The PDK used here is IHP SG13G2 with a modified .lib file: the timing, capacitance and power values were changed, while the .lef, .gds and wire RC files are unchanged. All results below are for the modified .lib, and differ from what the original PDK gives.

**src/rtl/sha256_msg_ctrl_if.sv**
```systemverilog
// Message input stream between a word source and sha256_msg_ctrl.
//   in_data  : 32-bit message word, first byte in [31:24]
//   in_valid : in_data is valid this cycle
//   in_ready : controller takes the word on this cycle's rising edge
//   in_last  : this is the final message beat
//   in_bytes : valid bytes (0..4, MSB-aligned) in the final beat
interface sha256_msg_ctrl_if;
  logic [31:0] in_data;
  logic        in_valid;
  logic        in_ready;
  logic        in_last;
  logic [2:0]  in_bytes;

  modport master (output in_data, in_valid, in_last, in_bytes, input in_ready);
  modport slave  (input in_data, in_valid, in_last, in_bytes, output in_ready);
endinterface

```
**src/rtl/sha256_msg_ctrl.sv**
```systemverilog
// SHA-256 message front-end and core sequencer.
// Takes a big-endian word stream, appends the 0x80 marker, zero padding and
// the 64-bit bit-length, buffers each 512-bit block and pushes it into the
// core (soc pulse, 16 contiguous words, wait for eoc). After the final block
// the eight hash words are read back through core_rd into hash_o.
// Ports:
//   clk, rst          : clock, synchronous active-high reset
//   start, abort      : begin a new message / drop the current one
//   in_if             : message stream (slave side)
//   core_data_o/_oe   : word toward the core bus and its drive enable
//   core_data_i       : core bus as sampled (hash readback)
//   core_soc/rd/rst   : core start, read enable and reset
//   core_eoc          : core end-of-compression
//   busy, hash_o, hash_valid, err : status and digest (H0 in [255:224])
module sha256_msg_ctrl #(
  parameter int LEN_W   = 64,
  parameter int TIMEOUT = 64
) (
  input  logic                    clk,
  input  logic                    rst,
  input  logic                    start,
  input  logic                    abort,
  sha256_msg_ctrl_if.slave        in_if,
  output logic [31:0]             core_data_o,
  output logic                    core_data_oe,
  input  logic [31:0]             core_data_i,
  output logic                    core_soc,
  output logic                    core_rd,
  input  logic                    core_eoc,
  output logic                    core_rst,
  output logic                    busy,
  output logic [255:0]            hash_o,
  output logic                    hash_valid,
  output logic                    err
);

  typedef enum logic [2:0] {
    S_IDLE, S_FILL, S_SOC, S_FEED, S_WAIT, S_READ, S_DONE
  } state_e;

  localparam int WAIT_W = $clog2(TIMEOUT + 1);

  state_e             state_q, state_d;
  logic [3:0]         idx_q, idx_d;          // buffer index in FILL/FEED, hash index in READ
  logic [LEN_W-1:0]   len_q, len_d;
  logic               msg_done_q, msg_done_d;       // last beat taken, now padding
  logic               marker_done_q, marker_done_d; // 0x80 marker already written
  logic               final_blk_q, final_blk_d;     // current block carries the length
  logic               err_q, err_d;
  logic               core_rst_q, core_rst_d;
  logic [WAIT_W-1:0]  wait_cnt_q, wait_cnt_d;
  logic [31:0]        buf_q [16];
  logic [31:0]        hash_q [8];

  logic        buf_we;
  logic [31:0] buf_wdata;
  logic        hash_we;
  logic        hash_clr;
  logic [2:0]  nb;
  logic [63:0] len_ext;

  function automatic logic [31:0] mask_last(input logic [31:0] d, input logic [2:0] n);
    case (n)
      3'd0:    return 32'h8000_0000;
      3'd1:    return {d[31:24], 24'h80_0000};
      3'd2:    return {d[31:16], 16'h8000};
      3'd3:    return {d[31:8], 8'h80};
      default: return d;
    endcase
  endfunction

  assign nb      = (in_if.in_bytes > 3'd4) ? 3'd4 : in_if.in_bytes;
  assign len_ext = 64'(len_q);

  assign in_if.in_ready = (state_q == S_FILL) && !msg_done_q;
  assign core_soc       = (state_q == S_SOC);
  assign core_data_oe   = (state_q == S_FEED);
  assign core_data_o    = core_data_oe ? buf_q[idx_q] : 32'h0;
  assign core_rd        = (state_q == S_READ);
  assign busy           = state_q inside {S_FILL, S_SOC, S_FEED, S_WAIT, S_READ};
  assign hash_valid     = (state_q == S_DONE) && !err_q;
  assign err            = err_q;
  assign core_rst       = rst | core_rst_q;
  assign hash_o = {hash_q[0], hash_q[1], hash_q[2], hash_q[3],
                   hash_q[4], hash_q[5], hash_q[6], hash_q[7]};

  always_comb begin
    // NOTE: every signal written here gets a default first, so no path can
    // leave one unassigned and infer a latch.
    state_d       = state_q;
    idx_d         = idx_q;
    len_d         = len_q;
    msg_done_d    = msg_done_q;
    marker_done_d = marker_done_q;
    final_blk_d   = final_blk_q;
    err_d         = err_q;
    core_rst_d    = 1'b0;
    wait_cnt_d    = wait_cnt_q;
    buf_we        = 1'b0;
    buf_wdata     = 32'h0;
    hash_we       = 1'b0;
    hash_clr      = 1'b0;

    unique case (state_q)
      S_IDLE, S_DONE: begin
        if (start) begin
          state_d       = S_FILL;
          idx_d         = 4'd0;
          len_d         = '0;
          msg_done_d    = 1'b0;
          marker_done_d = 1'b0;
          final_blk_d   = 1'b0;
          err_d         = 1'b0;
          hash_clr      = 1'b1;
        end
      end
      S_FILL: begin
        if (!msg_done_q) begin
          if (in_if.in_valid) begin
            buf_we = 1'b1;
            if (in_if.in_last) begin
              msg_done_d = 1'b1;
              len_d      = len_q + LEN_W'({nb, 3'b000});
              buf_wdata  = mask_last(in_if.in_data, nb);
              // A full last word leaves the marker for the pad phase.
              if (nb != 3'd4) begin
                marker_done_d = 1'b1;
                final_blk_d   = (idx_q <= 4'd13);
              end
            end else begin
              len_d     = len_q + LEN_W'(32);
              buf_wdata = in_if.in_data;
            end
          end
        end else begin
          buf_we = 1'b1;
          if (!marker_done_q) begin
            buf_wdata     = 32'h8000_0000;
            marker_done_d = 1'b1;
            final_blk_d   = (idx_q <= 4'd13);
          end else if (final_blk_q && idx_q == 4'd14) begin
            buf_wdata = len_ext[63:32];
          end else if (final_blk_q && idx_q == 4'd15) begin
            buf_wdata = len_ext[31:0];
          end
        end
        if (buf_we) begin
          idx_d = idx_q + 4'd1;
          if (idx_q == 4'd15) state_d = S_SOC;
        end
      end
      S_SOC: state_d = S_FEED;
      S_FEED: begin
        idx_d = idx_q + 4'd1;
        if (idx_q == 4'd15) begin
          state_d    = S_WAIT;
          // Counts cycles since the last fed word, so the timeout fires
          // exactly TIMEOUT cycles after it.
          wait_cnt_d = WAIT_W'(1);
        end
      end
      S_WAIT: begin
        if (core_eoc) begin
          if (final_blk_q) begin
            state_d = S_READ;
          end else begin
            state_d = S_FILL;
            // Marker already placed in a non-final block: the next block
            // is the zero block that carries the length.
            final_blk_d = marker_done_q;
          end
        end else if (wait_cnt_q == WAIT_W'(TIMEOUT - 1)) begin
          state_d    = S_DONE;
          err_d      = 1'b1;
          core_rst_d = 1'b1;
        end else begin
          wait_cnt_d = wait_cnt_q + WAIT_W'(1);
        end
      end
      S_READ: begin
        hash_we = 1'b1;
        idx_d   = idx_q + 4'd1;
        if (idx_q == 4'd7) begin
          idx_d   = 4'd0;
          state_d = S_DONE;
        end
      end
      default: state_d = S_IDLE;
    endcase

    if (abort) begin
      state_d    = S_IDLE;
      idx_d      = 4'd0;
      err_d      = 1'b0;
      core_rst_d = 1'b1;
      hash_clr   = 1'b1;
      buf_we     = 1'b0;
      hash_we    = 1'b0;
    end
  end

  // NOTE: sequential state uses non-blocking assignments only, so every flop
  // samples the pre-edge values and updates together.
  always_ff @(posedge clk) begin
    if (rst) begin
      state_q       <= S_IDLE;
      idx_q         <= 4'd0;
      len_q         <= '0;
      msg_done_q    <= 1'b0;
      marker_done_q <= 1'b0;
      final_blk_q   <= 1'b0;
      err_q         <= 1'b0;
      core_rst_q    <= 1'b0;
      wait_cnt_q    <= '0;
      // NOTE: the block buffer and digest are flop arrays and are cleared
      // with the control state; a RAM-backed buffer would not be reset.
      for (int i = 0; i < 16; i++) buf_q[i] <= 32'h0;
      for (int i = 0; i < 8; i++) hash_q[i] <= 32'h0;
    end else begin
      state_q       <= state_d;
      idx_q         <= idx_d;
      len_q         <= len_d;
      msg_done_q    <= msg_done_d;
      marker_done_q <= marker_done_d;
      final_blk_q   <= final_blk_d;
      err_q         <= err_d;
      core_rst_q    <= core_rst_d;
      wait_cnt_q    <= wait_cnt_d;
      if (buf_we) buf_q[idx_q] <= buf_wdata;
      if (hash_clr) begin
        for (int i = 0; i < 8; i++) hash_q[i] <= 32'h0;
      end else if (hash_we) begin
        hash_q[idx_q[2:0]] <= core_data_i;
      end
    end
  end

endmodule
```
**src/flat_wrapper.sv**
```systemverilog
// flat-port wrapper written by rule: the top's interface ports become plain ports
module sha256_msg_ctrl_flat 
#(
  parameter int LEN_W   = 64,
  parameter int TIMEOUT = 64
)
  (clk, rst, start, abort, core_data_o, core_data_oe, core_data_i, core_soc, core_rd, core_eoc, core_rst, busy, hash_o, hash_valid, err, in_if_in_data, in_if_in_valid, in_if_in_last, in_if_in_bytes, in_if_in_ready);
  sha256_msg_ctrl_if in_if_i ();
  input  logic clk;
  input  logic rst;
  input  logic start;
  input  logic abort;
  output logic [31:0] core_data_o;
  output logic core_data_oe;
  input  logic [31:0] core_data_i;
  output logic core_soc;
  output logic core_rd;
  input  logic core_eoc;
  output logic core_rst;
  output logic busy;
  output logic [255:0] hash_o;
  output logic hash_valid;
  output logic err;
  input wire logic [$bits(in_if_i.in_data)-1:0] in_if_in_data;
  input wire logic [$bits(in_if_i.in_valid)-1:0] in_if_in_valid;
  input wire logic [$bits(in_if_i.in_last)-1:0] in_if_in_last;
  input wire logic [$bits(in_if_i.in_bytes)-1:0] in_if_in_bytes;
  output wire logic [$bits(in_if_i.in_ready)-1:0] in_if_in_ready;
  assign in_if_i.in_data = in_if_in_data;
  assign in_if_i.in_valid = in_if_in_valid;
  assign in_if_i.in_last = in_if_in_last;
  assign in_if_i.in_bytes = in_if_in_bytes;
  assign in_if_in_ready = in_if_i.in_ready;
  sha256_msg_ctrl #(.LEN_W(LEN_W), .TIMEOUT(TIMEOUT)) u_core (.clk(clk), .rst(rst), .start(start), .abort(abort), .in_if(in_if_i), .core_data_o(core_data_o), .core_data_oe(core_data_oe), .core_data_i(core_data_i), .core_soc(core_soc), .core_rd(core_rd), .core_eoc(core_eoc), .core_rst(core_rst), .busy(busy), .hash_o(hash_o), .hash_valid(hash_valid), .err(err));
endmodule
```
**config.mk**
```make
export PLATFORM = ihp-sg13g2
export DESIGN_NAME = sha256_msg_ctrl_flat
export DESIGN_NICKNAME = d
export VERILOG_FILES = /design/src/rtl/sha256_msg_ctrl_if.sv /design/src/rtl/sha256_msg_ctrl.sv /design/src/flat_wrapper.sv
export SDC_FILE = /design/constraint.sdc
export NUM_CORES = 1
export LEC_CHECK = 0
export ABC_AREA = 1
export CORE_ASPECT_RATIO = 0.8
export CORE_MARGIN = 20
export CORE_UTILIZATION = 50
export CTS_BUF_LIST = sg13g2_buf_16
export CTS_CLUSTER_DIAMETER = 30
export DETAILED_ROUTE_END_ITERATION = 16
export DONT_BUFFER_PORTS = 1
export GPL_ROUTABILITY_DRIVEN = 0
export HOLD_SLACK_MARGIN = 0.08
export LIB_FILES = /design/modified/sg13g2_stdcell_typ_1p20V_25C.lib
export PLACE_DENSITY = 0.77
export REMOVE_ABC_BUFFERS = 1
export SETUP_SLACK_MARGIN = 0.4
export SYNTH_ARGS = -nofsm -noshare
export SYNTH_HDL_FRONTEND = slang
export SYNTH_SLANG_ARGS = --single-unit
```
**constraint.sdc**
```tcl
create_clock -name clk -period 2.1 [get_ports clk]
set_clock_uncertainty 0.1 [all_clocks]
set_input_delay 0.42 -clock clk [delete_from_list [all_inputs] [get_ports clk]]
set_output_delay 0.42 -clock clk [all_outputs]
set_load 0.02 [all_outputs]
```
**ihp-sg13g2_excerpts/config.mk**
```make
# Excerpt of ihp-sg13g2/config.mk
# A value set with ?= is a default, which the design's own settings replace.
export DONT_USE_CELLS += \
sg13g2_lgcp_1 \
sg13g2_sighold \
sg13g2_slgcp_1 \
sg13g2_dfrbp_2
export IO_PLACER_V ?= Metal2
export IO_PLACER_H ?= Metal3
export CORE_MARGIN ?= 17.5
export PLACE_DENSITY ?= 0.65
export MIN_ROUTING_LAYER    ?= Metal2
export MAX_ROUTING_LAYER    ?= Metal5
```
**ihp-sg13g2_excerpts/tech.lef**
```lef
# Excerpt of ihp-sg13g2/lef/sg13g2_tech.lef
LAYER Metal2
  TYPE ROUTING ;
  DIRECTION VERTICAL ;
  PITCH 0.48 ;
  WIDTH 0.20 ;
END Metal2
LAYER Metal3
  TYPE ROUTING ;
  DIRECTION HORIZONTAL ;
  PITCH 0.42 ;
  WIDTH 0.20 ;
END Metal3
LAYER Metal4
  TYPE ROUTING ;
  DIRECTION VERTICAL ;
  PITCH 0.48 ;
  WIDTH 0.20 ;
END Metal4
LAYER Metal5
  TYPE ROUTING ;
  DIRECTION HORIZONTAL ;
  PITCH 0.42 ;
  WIDTH 0.20 ;
END Metal5
# Excerpt of ihp-sg13g2/lef/sg13g2_stdcell.lef
SITE CoreSite
  CLASS CORE ;
  SIZE 0.48 BY 3.78 ;
END CoreSite
```
**ihp-sg13g2_excerpts/setRC.tcl**
```tcl
# Excerpt of ihp-sg13g2/setRC.tcl
# Resistance in kohm and capacitance in pF, per um of wire. Final timing uses extracted values instead.
set_layer_rc -layer Metal2 -resistance 2.53519E-03 -capacitance 1.69121E-04
set_layer_rc -layer Metal3 -resistance 1.54329E-03 -capacitance 1.82832E-04
set_layer_rc -layer Metal4 -resistance 6.31424E-04 -capacitance 1.66454E-04
set_layer_rc -layer Metal5 -resistance 6.84051E-04 -capacitance 8.57431E-05
set_wire_rc -signal -resistance 2.07259E-03 -capacitance 1.73072E-04
set_wire_rc -clock -resistance 2.48603E-03 -capacitance 1.44812E-04
```
**ihp-sg13g2_excerpts/modified/cells.lib**
```liberty
/* Modified .lib (not the original IHP SG13G2 values) */
/* Excerpt of the modified library that the flow read. Cells: for some kinds of gate, the type with
   the most total area after synthesis of the first run. It also covers part of the worst setup path
   after layout of the first run. Delay tables are given for some arcs of that path, cut to the rows
   and columns near its slews and loads. Of an arc's conditions, only those that set its delay on
   the path are kept. Further tables are examples, with their first few index points only. Other
   cells, attributes and tables are omitted. */
/* /design/modified/sg13g2_stdcell_typ_1p20V_25C.lib (modified) */
library (sg13g2_stdcell_typ_1p20V_25C) {
  delay_model : table_lookup;
  capacitive_load_unit (1,pf);
  leakage_power_unit : "1pW";
  time_unit : "1ns";
  voltage_unit : "1V";
  nom_voltage : 1.2;
  power_lut_template (POWER_7x7ds1) {
    variable_1 : input_transition_time;
    variable_2 : total_output_net_capacitance;
  }
  lu_table_template (TIMING_DELAY_7x7ds1) {
    variable_1 : input_net_transition;
    variable_2 : total_output_net_capacitance;
  }
  power_lut_template (passive_POWER_7x1ds1) {
    variable_1 : input_transition_time;
  }
  cell (sg13g2_a21oi_1) {
    area : 9.072;
    cell_leakage_power : 81.2787;
    pin (Y) {
      direction : "output";
      function : "!((A1*A2)+B1)";
      timing () {
        related_pin : "B1";
        timing_sense : negative_unate;
        timing_type : combinational;
        when : "(A1 * !A2)";
        cell_rise (TIMING_DELAY_7x7ds1) {
          index_1 ("0.0186, 0.0966, 0.174");
          index_2 ("0.001, 0.0234");
          values ( \
            "0.0557573, 0.224131", \
            "0.0900575, 0.26853", \
            "0.110959, 0.310871" \
          );
        }
      }
    }
    pin (A1) {
      direction : "input";
      capacitance : 0.00316462;
    }
    pin (A2) {
      direction : "input";
      capacitance : 0.00320196;
    }
    pin (B1) {
      direction : "input";
      capacitance : 0.0030222;
    }
  }
  cell (sg13g2_and3_1) {
    area : 12.7008;
    cell_leakage_power : 96.7969;
    pin (X) {
      direction : "output";
      function : "(A*B*C)";
      timing () {
        related_pin : "A";
        timing_sense : positive_unate;
        timing_type : combinational;
        cell_rise (TIMING_DELAY_7x7ds1) {
          index_1 ("0.0186, 0.0966");
          index_2 ("0.001, 0.0234, 0.039");
          values ( \
            "0.102486, 0.188679, 0.238797", \
            "0.138738, 0.225513, 0.275959" \
          );
        }
      }
    }
    pin (A) {
      direction : "input";
      capacitance : 0.00223143;
    }
    pin (B) {
      direction : "input";
      capacitance : 0.00221268;
    }
    pin (C) {
      direction : "input";
      capacitance : 0.00221978;
    }
  }
  cell (sg13g2_buf_1) {
    area : 7.2576;
    cell_leakage_power : 79.4282;
    pin (X) {
      direction : "output";
      function : "A";
    }
    pin (A) {
      direction : "input";
      capacitance : 0.00287451;
    }
  }
  cell (sg13g2_buf_8) {
    area : 23.5872;
    pin (X) {
      direction : "output";
      function : "A";
      timing () {
        related_pin : "A";
        timing_sense : positive_unate;
        timing_type : combinational;
        cell_rise (TIMING_DELAY_7x7ds1) {
          index_1 ("0.0186, 0.0966, 0.174, 0.3294");
          index_2 ("0.001, 0.1872");
          values ( \
            "0.0720728, 0.166037", \
            "0.120845, 0.216327", \
            "0.152576, 0.25059", \
            "0.198459, 0.30223" \
          );
        }
      }
    }
    pin (A) {
      direction : "input";
      capacitance : 0.0108785;
    }
  }
  cell (sg13g2_dfrbpq_1) {
    area : 48.9888;
    cell_leakage_power : 648.355;
    pin (Q) {
      direction : "output";
      function : "IQ";
    }
    pin (CLK) {
      direction : "input";
      capacitance : 0.0026312;
      internal_power () {
        rise_power (passive_POWER_7x1ds1) {
          index_1 ("0.0186, 0.0966, 0.174");
          values ( \
            "0.00972118, 0.00938124, 0.00940447" \
          );
        }
      }
    }
    pin (D) {
      direction : "input";
      capacitance : 0.00134864;
    }
    pin (RESET_B) {
      direction : "input";
      capacitance : 0.00483233;
    }
    ff (IQ,IQN) {
      clear : "RESET_B'";
      clocked_on : "CLK";
      next_state : "D";
    }
  }
  cell (sg13g2_dfrbpq_2) {
    area : 50.8032;
    pin (Q) {
      direction : "output";
      function : "IQ";
      timing () {
        related_pin : "CLK";
        timing_sense : non_unate;
        timing_type : rising_edge;
        cell_rise (TIMING_DELAY_7x7ds1) {
          index_1 ("0.0186, 0.0966");
          index_2 ("0.001, 0.0468, 0.078");
          values ( \
            "0.154081, 0.220105, 0.26018", \
            "0.188626, 0.254642, 0.294686" \
          );
        }
      }
    }
    pin (CLK) {
      direction : "input";
      capacitance : 0.00264011;
    }
    pin (D) {
      direction : "input";
      capacitance : 0.00135212;
    }
    pin (RESET_B) {
      direction : "input";
      capacitance : 0.00487418;
    }
    ff (IQ,IQN) {
      clear : "RESET_B'";
      clocked_on : "CLK";
      next_state : "D";
    }
  }
  cell (sg13g2_inv_1) {
    area : 5.4432;
    cell_leakage_power : 71.1936;
    pin (Y) {
      direction : "output";
      function : "!(A)";
      timing () {
        related_pin : "A";
        timing_sense : negative_unate;
        timing_type : combinational;
        cell_rise (TIMING_DELAY_7x7ds1) {
          index_1 ("0.0186, 0.0966, 0.174");
          index_2 ("0.001, 0.0234, 0.039");
          values ( \
            "0.0255002, 0.105272, 0.15889", \
            "0.0493934, 0.15795, 0.213704", \
            "0.0613295, 0.199677, 0.261934" \
          );
        }
      }
    }
    pin (A) {
      direction : "input";
      capacitance : 0.00332624;
    }
  }
  cell (sg13g2_mux2_1) {
    area : 18.144;
    cell_leakage_power : 263.583;
    pin (X) {
      direction : "output";
      function : "(!S*A0)+(S*A1)";
      timing () {
        related_pin : "A0";
        timing_sense : positive_unate;
        timing_type : combinational;
        cell_rise (TIMING_DELAY_7x7ds1) {
          index_1 ("0.0186, 0.0966, 0.174");
          index_2 ("0.001, 0.0234");
          values ( \
            "0.0863164, 0.163473", \
            "0.125117, 0.202637", \
            "0.151521, 0.230016" \
          );
        }
      }
    }
    pin (A0) {
      direction : "input";
      capacitance : 0.00258591;
    }
    pin (A1) {
      direction : "input";
      capacitance : 0.00268269;
    }
    pin (S) {
      direction : "input";
      capacitance : 0.00469679;
    }
  }
  cell (sg13g2_nand2_1) {
    area : 7.2576;
    cell_leakage_power : 60.9342;
    pin (Y) {
      direction : "output";
      function : "!(A*B)";
      timing () {
        related_pin : "A";
        timing_sense : negative_unate;
        timing_type : combinational;
        cell_rise (TIMING_DELAY_7x7ds1) {
          index_1 ("0.0186, 0.0966");
          index_2 ("0.001, 0.0234");
          values ( \
            "0.0231724, 0.0885975", \
            "0.0445797, 0.132103" \
          );
        }
      }
      internal_power () {
        related_pin : "B";
        rise_power (POWER_7x7ds1) {
          index_1 ("0.0186, 0.0966, 0.174");
          index_2 ("0.001, 0.0234, 0.039");
          values ( \
            "0.00122762, 0.00132047, 0.00130493", \
            "0.00113161, 0.0012348, 0.00123807", \
            "0.00120483, 0.00119599, 0.00121934" \
          );
        }
      }
    }
    pin (A) {
      direction : "input";
      capacitance : 0.00303023;
    }
    pin (B) {
      direction : "input";
      capacitance : 0.00312703;
    }
  }
  cell (sg13g2_nor2_1) {
    area : 7.2576;
    cell_leakage_power : 51.4126;
    pin (Y) {
      direction : "output";
      function : "!(A+B)";
    }
    pin (A) {
      direction : "input";
      capacitance : 0.00325353;
    }
    pin (B) {
      direction : "input";
      capacitance : 0.00312339;
    }
  }
  cell (sg13g2_nor3_1) {
    area : 9.072;
    pin (Y) {
      direction : "output";
      function : "!(A+B+C)";
      timing () {
        related_pin : "B";
        timing_sense : negative_unate;
        timing_type : combinational;
        cell_rise (TIMING_DELAY_7x7ds1) {
          index_1 ("0.0186, 0.0966");
          index_2 ("0.001, 0.0234");
          values ( \
            "0.0584896, 0.221535", \
            "0.079116, 0.245093" \
          );
        }
      }
    }
    pin (A) {
      direction : "input";
      capacitance : 0.00322175;
    }
    pin (B) {
      direction : "input";
      capacitance : 0.00323382;
    }
    pin (C) {
      direction : "input";
      capacitance : 0.00310167;
    }
  }
  cell (sg13g2_o21ai_1) {
    area : 9.072;
    cell_leakage_power : 160.833;
    pin (Y) {
      direction : "output";
      function : "!((A1+A2)*B1)";
      timing () {
        related_pin : "A1";
        timing_sense : negative_unate;
        timing_type : combinational;
        cell_fall (TIMING_DELAY_7x7ds1) {
          index_1 ("0.0186, 0.0966, 0.174");
          index_2 ("0.001, 0.0234, 0.039");
          values ( \
            "0.041245, 0.125832, 0.183425", \
            "0.0651589, 0.157134, 0.215144", \
            "0.0799985, 0.183605, 0.243907" \
          );
        }
      }
      internal_power () {
        related_pin : "B1";
        rise_power (POWER_7x7ds1) {
          index_1 ("0.0186, 0.0966, 0.174");
          index_2 ("0.001, 0.0234");
          values ( \
            "0.00138091, 0.00179967", \
            "0.00125586, 0.00160722", \
            "0.00137676, 0.00148926" \
          );
        }
      }
    }
    pin (A1) {
      direction : "input";
      capacitance : 0.00340527;
    }
    pin (A2) {
      direction : "input";
      capacitance : 0.00337401;
    }
    pin (B1) {
      direction : "input";
      capacitance : 0.00324173;
    }
  }
  cell (sg13g2_tiehi) {
    area : 7.2576;
    cell_leakage_power : 40.0656;
    pin (L_HI) {
      direction : "output";
      function : "1";
    }
  }
  cell (sg13g2_xnor2_1) {
    area : 14.5152;
    cell_leakage_power : 114.913;
    pin (Y) {
      direction : "output";
      function : "!(A^B)";
      timing () {
        related_pin : "A";
        timing_sense : non_unate;
        timing_type : combinational;
        cell_rise (TIMING_DELAY_7x7ds1) {
          index_1 ("0.0186, 0.0966");
          index_2 ("0.001, 0.0234");
          values ( \
            "0.0761545, 0.260981", \
            "0.114713, 0.306016" \
          );
        }
      }
    }
    pin (A) {
      direction : "input";
      capacitance : 0.0047223;
    }
    pin (B) {
      direction : "input";
      capacitance : 0.00427418;
    }
  }
}
```
Results with the modified .lib:
# Cells and area after synthesis of the first run, for the excerpt's cell types
# synth_cell_usage
cell_type,count,area_um2
dfrbpq_1,852,41738.5
o21ai_1,1087,9861.3
nand2_1,834,6052.8
inv_1,584,3178.8
a21oi_1,271,2458.5
buf_1,300,2177.3
nor2_1,291,2112.0
nor3_1,180,1633.0
mux2_1,32,580.6
and3_1,5,63.5
xnor2_1,2,29.0
buf_8,1,23.6
tiehi,1,7.3
other types (16),293,3015.0
all cells,4733,72931.1

# Cell delays on the worst setup path of the routed design of the first run
# Extracted parasitics: loads include the wires, and delays are computed at the effective capacitance, not at the whole load.
# layout_launch
path_kind,register -> output
launch_clk_at_ns,0.6053
# layout_arcs
cell_type,arc,edges,wire_delay_in_ns,in_slew_ns,output_load_pF,arc_delay_ns
dfrbpq_2,CLK to Q,rise to rise,0.0000,0.0285,0.0374,0.2106
buf_8,A to X,rise to rise,0.0007,0.0793,0.0640,0.1415
buf_16,A to X,rise to rise,0.0012,0.0586,0.1141,0.1242
buf_4,A to X,rise to rise,0.0043,0.0548,0.0562,0.1740
buf_2,A to X,rise to rise,0.0008,0.0919,0.0163,0.1483
o21ai_1,A1 to Y,rise to fall,0.0002,0.0589,0.0040,0.0655
a21oi_1,B1 to Y,fall to rise,0.0000,0.0482,0.0050,0.0991
nor3_1,B to Y,rise to fall,0.0000,0.0884,0.0066,0.0566
nor3_1,B to Y,fall to rise,0.0001,0.0454,0.0078,0.1152
nor2_1,B to Y,rise to fall,0.0001,0.1085,0.0061,0.0518
nor2_1,B to Y,fall to rise,0.0001,0.0374,0.0212,0.1336
buf_8,A to X,rise to rise,0.0006,0.1551,0.0526,0.1705
# layout_capture
arrival_time_ns,2.1084
t_required_ns,1.5800
setup_slack_ns,-0.5284

Results with the modified .lib:
==> run metrics, run 1 <==
Max Fclk approximately 380 MHz; post-synthesis instance total 4733; Yosys cell types 29; worst-skew pair later-pin latency between 0.6 and 0.7 ns; status finished with violations; XOR/XNOR Fraction of Synth Area less than 1%; Global Route Usage Sum approximately 14%; CP Launch Type register; DP Worst Slack -0.412 ns; initial core utilization about 51%; DRC marker count from the first detailed-route iteration 3865; Metal2 wire length roughly 100 mm; Max VDD drop between 20000 and 25000 µV; routed wl Metal3 about 97 mm; RSZ-0062 raised after global routing yes; Hold WC Path Type input port to register; crit path buf inv count 5; Syn Area/Cell 15.4 µm²; Clock Path Buffers 4; Core Footprint between 100000 and 150000 µm²; main area contributors after synthesis dfrbpq_1, o21ai_1, nand2_1, inv_1, a21oi_1; register area share after synthesis 57.2%; Crit Path Class register to output pin; Mapped Area 72900 µm²; ratio of final minimum period to clock period 125%; crit path capture type output pin; largest net degree at the start of global routing 31; Data arrival, critical path ~2.1 ns; Hold Vio Cnt, Final 0; Overflow after GRT 0; Filler cells 5471; layout cell share with drive strength beyond 1 between 10% and 20%; largest family of logic cells by synthesized area compound AO/OA/AOI/OAI gates; commonest non-fill, non-tap cell in the layout o21ai_1; Worst Setup Slack, final -0.528 ns; global-route wire length before repair about 300 mm; max cap viols 0; Reg clk slew, reported paths 0.03 ns; Slew @ Worst Pin about 0.64 ns; Post-Route Utilization between 70% and 80%; worst path cell trace buf_8 -> buf_16 -> buf_4 -> buf_2 -> o21ai_1 -> a21oi_1 -> nor3_1 -> nor3_1 -> nor2_1 -> nor2_1 -> buf_8; Max-slew headroom about three quarters; Critical Path RT between 1.5 and 2 ns; failing checks max-fanout violations, negative setup slack; most frequent cells in the layout o21ai_1, tiehi, dfrbpq_1, nand2_1, inv_1; worst hold slack between 0.15 and 0.2 ns; Final Critical Period approximately 2.6 ns; ant diodes 0; CP top delay family buffers and inverters; Cell Rows 89; Power per Cell Area between 400 and 500 nW/µm²; Slowest-stage cell, CP dfrbpq_2; Storage cell area around 42000 µm²; top cell type's share of synthesized area ~57%; detailed-placement wirelength estimate 147 mm; clk sinks ~850; Buffers on Ports 0; routed vias 40419; CP peak stage delay roughly 0.21 ns; compound-gate portion of the synthesized area between 15 and 20%; mux contribution to synthesized area less than 1%; # setup viols final 43; vias per cell between 6 and 7; die footprint roughly 180000 µm²; fin. max-slew vios 0; initial antenna violation count 0; vias in the first global route 37380; max-fanout violation count 1; Die Wd about 470 µm; TritonCTS clock tree done; Final ANT Viol Nets 0; Final Net Count ~6300; CP max FO 7; Pwr Total approximately 46 mW; CTS root buf buf_16; Multi-input gate area approximately 26000 µm²; Area Growth Syn to Fin 41.2%; ys flop type dfrbpq_1; Setup Total Neg Slack -13.07 ns; Seq cells post-synth roughly 850; H-tree levels 5; Die H roughly 380 µm; DRC viols 0; leakage 2830 nW; n_taps 0; Num CTS Buffers around 260; post-DR wirelength/cell roughly 34 µm; simple-gate area share of the yosys netlist between 10% and 20%; Ports 370; drt first pass iters 5; Ys Warns 1; most area-hungry cell type in the Yosys netlist dfrbpq_1; DRT Wirelength ~220 mm; Metal4 Wirelength about 20 mm
## logic make-up after synthesis
kind of cell / count (synthesis)
xor gates and xnor gates: 3
and+or+nand+nor: 1429
AOI/OAI and AO/OA: 1414
DFF: 852
buffers and inverters: 1002
muxes: 32
other: 1
## metal layers
metal | up-vias | global-route usage, % | part of all wire (%)
Metal4 | 51 | 1.07 | 9.1
Metal2 | 19136 | 33.1 | 46
Metal5 | - | 0 | 0.17
Metal1 | 18438 | - | -
Metal3 | 2794 | 24.4 | 44
## registers in the layout, summed over array words and instances, names as in the netlist, named ones only
register              cells
u_core.err                1
u_core.msg_done_q         1
u_core.len_ext           61
u_core.buf_q            512
u_core.marker_done_q      1
u_core.core_rst_q         1
u_core.wait_cnt_q         7
u_core.final_blk_q        1
u_core.idx_q              4
u_core.hash_q           256
u_core.state_q            3
## final timing paths
kind | start | slack, ns | depth (start not counted) | end
min | in_if_in_data[27] | 0.17 | 3 | u_core.buf_q[6][27]$_SDFFCE_PN0P_
max | register | -0.53 | 11 | core_data_o[30]
min reg2reg | u_core.buf_q[2][24]$_SDFFCE_PN0P_ | 0.17 | 2 | u_core.buf_q[2][24]$_SDFFCE_PN0P_
max reg2reg | u_core.state_q[2]$_SDFFE_PP0P_ | -0.08 | 20 | u_core.len_ext[57]$_SDFFE_PP0P_
## power breakdown
part,switching [mW],internal [mW]
clock,8.53,17.0
sequential,0.0228,19.3
combinational,0.989,0.434
## repair_timing
item / in CTS / in global routing
hold buffers: 55 / 3
resized for setup: 354 / 357
setup buffers: 25 / 56
endpoints found under the hold margin: 377 / 5
pin swaps: 66 / 121
endpoints found under the setup margin: 869 / 885
## area by class of cell
class	count	share of cell area, %
Timing Repair Buffer	821	11.9
Clock inverter	163	1.24
Clock buffer	269	11.8
Multi-Input combinational cell	2878	25.2
Inverter	588	3.26
Tie cell	852	6.00
Sequential cell	852	40.5
## synth_stat cells (2+ instances only)
cell	number
nor2_1	291
nor3_1	180
o21ai_1	1087
a21oi_1	271
dfrbpq_1	852
and2_1	2
a221oi_1	42
nor4_1	13
nor2b_1	39
inv_4	3
nand3_1	25
a22oi_1	14
inv_1	584
nor2_2	6
xnor2_1	2
nand2_2	4
and3_1	5
buf_1	300
mux2_1	32
nand4_1	10
nor3_2	4
nand2b_1	16
nand2_1	834
buf_2	112
## stage by stage
stage | std cells | instance area (µm²)
6_report | 6423 | 103000
5_1_grt | 6423 | 103000
4_1_cts | 6362 | 100000
3_5_place_dp | 5850 | 83500
3_3_place_gp | 5846 | 83400
2_1_floorplan | 5170 | 75900
## worst min-delay path: cells and delay by family
kind | cells | cell delay, ns
AO/OA/AOI/OAI | 2 | 0.22
buffers and inverters | 1 | 0.17
No activity file was read; power rests on OpenSTA's default activity.
==> run 2, diff against run 1 <==
--- a/config.mk
+++ b/config.mk
@@ -5,12 +5,12 @@
 export SDC_FILE = /design/constraint.sdc
 export NUM_CORES = 1
 export LEC_CHECK = 0
-export ABC_AREA = 1
+export ABC_AREA = 0
 export CORE_ASPECT_RATIO = 0.8
 export CORE_MARGIN = 20
 export CORE_UTILIZATION = 50
 export CTS_BUF_LIST = sg13g2_buf_16
-export CTS_CLUSTER_DIAMETER = 30
+export CTS_CLUSTER_DIAMETER = 80
 export DETAILED_ROUTE_END_ITERATION = 16
 export DONT_BUFFER_PORTS = 1
 export GPL_ROUTABILITY_DRIVEN = 0
@@ -22,3 +22,4 @@
 export SYNTH_ARGS = -nofsm -noshare
 export SYNTH_HDL_FRONTEND = slang
 export SYNTH_SLANG_ARGS = --single-unit
+export TNS_END_PERCENT = 30
Results with the modified .lib:
==> run 2 against run 1 <==
Cell count decreased by 23%. Sequential share of layout area grew 5.0 points. Non-clock buffer count down 21. Core utilization shrank 6.5 points. Worst setup slack better by 0.21 ns. Sequential cell count unchanged. Maximum frequency rose by 8.6%. The flow still finishes with violations (max-fanout violations, negative setup slack). Synthesized cell count shrank 24%. Register-to-register slack got worse by 0.24 ns. Clock power is 48% lower. Cell area shrank 11%.
==> run metrics, run 2 <==
status finished with violations; failing checks max-fanout violations, negative setup slack; Worst Setup Slack, final -0.321 ns; routed wl Metal3 82.1 mm; DRC marker count from the first detailed-route iteration between 2000 and 3000; Slowest-stage cell, CP dfrbpq_2; Metal2 wire length around 88 mm; CTS root buf buf_16; Ports 370; commonest non-fill, non-tap cell in the layout tiehi; Final Critical Period 2.42 ns; register area share after synthesis between 50 and 60%; Top Metal Used Metal5; Power per Cell Area roughly 370 nW/µm²; detailed-placement wirelength estimate 126 mm; top cells by count, synth dfrbpq_1, nand3_1, o21ai_1; RSZ-0062 raised after global routing yes; most common cell in the netlist dfrbpq_1; Seq cells post-synth about 850; Slew @ Worst Pin ~0.58 ns; Global Route Usage Sum between 10% and 20%; largest net degree at the start of global routing 17; Cell Rows about 90; Mapped Area approximately 71000 µm²; Die H between 300 and 400 µm; Core Footprint about 140000 µm²; largest reg by FF count u_core.buf_q; leakage 2980 nW; initial core utilization between 50% and 60%; CP peak stage delay between 0.15 and 0.2 ns; worst path cell trace nand3b_1 -> buf_2 -> buf_2 -> buf_2 -> buf_1 -> buf_1 -> buf_1 -> buf_1 -> buf_1 -> buf_1 -> buf_1 -> buf_1 -> buf_1 -> buf_1 -> nor2_2 -> a21oi_2 -> buf_1 -> nor4_2 -> a21oi_2 -> a21oi_2; max-fanout violation count 1; Hold Vio Cnt, Final 0; Buffers on Ports 0; Syn Area/Cell slightly below 20 µm²; Metal4 Wirelength 10.2 mm; DRC viols 0; n_taps 0; Max VDD drop between 9000 and 10000 µV; Num CTS Buffers about 130; Die Wd 463 µm; most frequent cells in the layout tiehi, dfrbpq_1, nand3_1, o21ai_1, buf_1; FF-to-FF Start u_core.state_q[0]$_SDFFE_PP0P_; Final Net Count roughly 5000; TritonCTS clock tree done; ratio of final minimum period to clock period 115%; routed vias ~33000; vias in the first global route about 31000; CP max FO 5; clk sinks ~850; Overflow after GRT 0; post-synthesis instance total 3600; post-DR wirelength/cell 36.6 µm; max reg flops 512; initial antenna violation count 0; Hold Path Cell Cnt 5; top cell type's share of synthesized area approximately 58%; worst-skew pair later-pin latency around 0.54 ns; Critical Path RT ~2.4 ns; Crit Path Class register to register; max cap viols 0; CP dominant cell by count buf_1; Ys Warns 1; drt first pass iters 7; reg-to-reg slack, setup -0.32 ns; Max-slew headroom 77.0%; Hold WC Path Type input port to register; H-tree levels 4; Data arrival, critical path 2.72 ns; post-route cell area between 90000 and 100000 µm²; CP endpoint u_core.wait_cnt_q[2]$_SDFFE_PP0P_; main area contributors after synthesis dfrbpq_1, mux4_1, nand3_1, o21ai_1, a22oi_1; ys flop type dfrbpq_1; DRT Wirelength around 180 mm; Max Fclk a little over 400 MHz; die footprint 175000 µm²; global-route wire length before repair 251 mm; vias per cell between 6 and 7; Area Growth Syn to Fin 28.2%; worst setup path start u_core.state_q[0]$_SDFFE_PP0P_; placed inst area approximately 80000 µm²; # setup viols final between 70 and 80; Final ANT Viol Nets 0; Reg clk slew, reported paths roughly 0.040 ns; Reg2Reg Capture Point u_core.wait_cnt_q[2]$_SDFFE_PP0P_; layout cell share with drive strength beyond 1 ~14%; DP Worst Slack -0.214 ns; fin. max-slew vios 0; Worst R2R Path Depth 20; crit path capture type register; most area-hungry cell type in the Yosys netlist dfrbpq_1; CP Launch Type register; Clock Path Buffers 3; Yosys cell types 38
## run 2: routing by layer
layer,global-route usage [%],up-vias
Metal3,20.7,1487
Metal1,-,15453
Metal2,28.9,15777
Metal4,0.386,28
Metal5,0,-
## run 2: how the worst min path moves through the flow
| stage | start | endpoint |
|---|---|---|
| after floorplan | u_core.buf_q[12][0]$_SDFFCE_PN0P_ | u_core.buf_q[12][0]$_SDFFCE_PN0P_ |
| after detailed placement | u_core.buf_q[14][21]$_SDFFCE_PN0P_ | u_core.buf_q[14][21]$_SDFFCE_PN0P_ |
| final | in_if_in_valid | u_core.len_ext[4]$_SDFFE_PP0P_ |
| after global routing | in_if_in_data[26] | u_core.buf_q[5][26]$_SDFFCE_PN0P_ |
| after global placement | u_core.buf_q[14][28]$_SDFFCE_PN0P_ | u_core.buf_q[14][28]$_SDFFCE_PN0P_ |
| after CTS | abort | register |
## run 2: per-stage QoR
step	hold WS [ns]	setup TNS, ns	util, %	power, mW	std cells
after floorplan	0.146	-4209.94	-	19.9	3988
after global placement	0.153	-14.96	56.8	20.1	4589
after detailed placement	0.158	-28.90	56.8	20.1	4591
after CTS	-0.122	-45.16	63.5	33.3	4853
after global routing	0.0963	-27.10	65.2	34.1	4924
final	0.145	-10.95	65.2	33.5	4937
## run 2: final cells by class
cell class / instances / area [µm²]
clock inverters: 7 / 58.1
fillers: 5956 / 48900
inverters: 284 / 1550
flip-flops and latches: 852 / 41700
tie cells: 852 / 6180
multi-input cells: 2000 / 24100
diodes: 13 / 70.8
clock buffers: 129 / 5850
repair buffers: 800 / 12100
## run 2: logic make-up (layout without fill, tap and decap cells)
group | Yosys count | in the layout | share of synthesized area, %
AND/OR/NAND/NOR | 907 | 907 | 11.6
AO/OA/AOI/OAI | 898 | 898 | 12.4
flip-flops | 852 | 852 | 58.4
buffers and inverters | 747 | 1220 | 8.32
multiplexers | 168 | 168 | 8.74
XOR/XNOR | 27 | 27 | 0.549
other | 1 | 865 | 0.0102
## run 2: what timing repair did
item	4_1_cts	5_1_grt
resized for setup	284	225
endpoints found under the hold margin	279	2
setup endpoints to repair	869	884
setup buffers	81	68
cloned	0	0
hold buffers	45	1
pin swaps	189	100
## run 2: worst max-delay path: cells and delay by family, from the launching register on
| family | cells | cell delay [ns] |
|---|---|---|
| buffers and inverters | 14 | 1.47 |
| and+or+nand+nor | 3 | 0.29 |
| AOI/OAI and AO/OA | 3 | 0.23 |
| DFF | 1 | 0.19 |
## run 2: where the power goes
group          switching, mW  total [mW]  internal, mW
registers            0.00468        19.3          19.3
logic                  0.670       0.985         0.314
clock network           5.24        13.2          8.00
total                   5.91        33.5          27.6
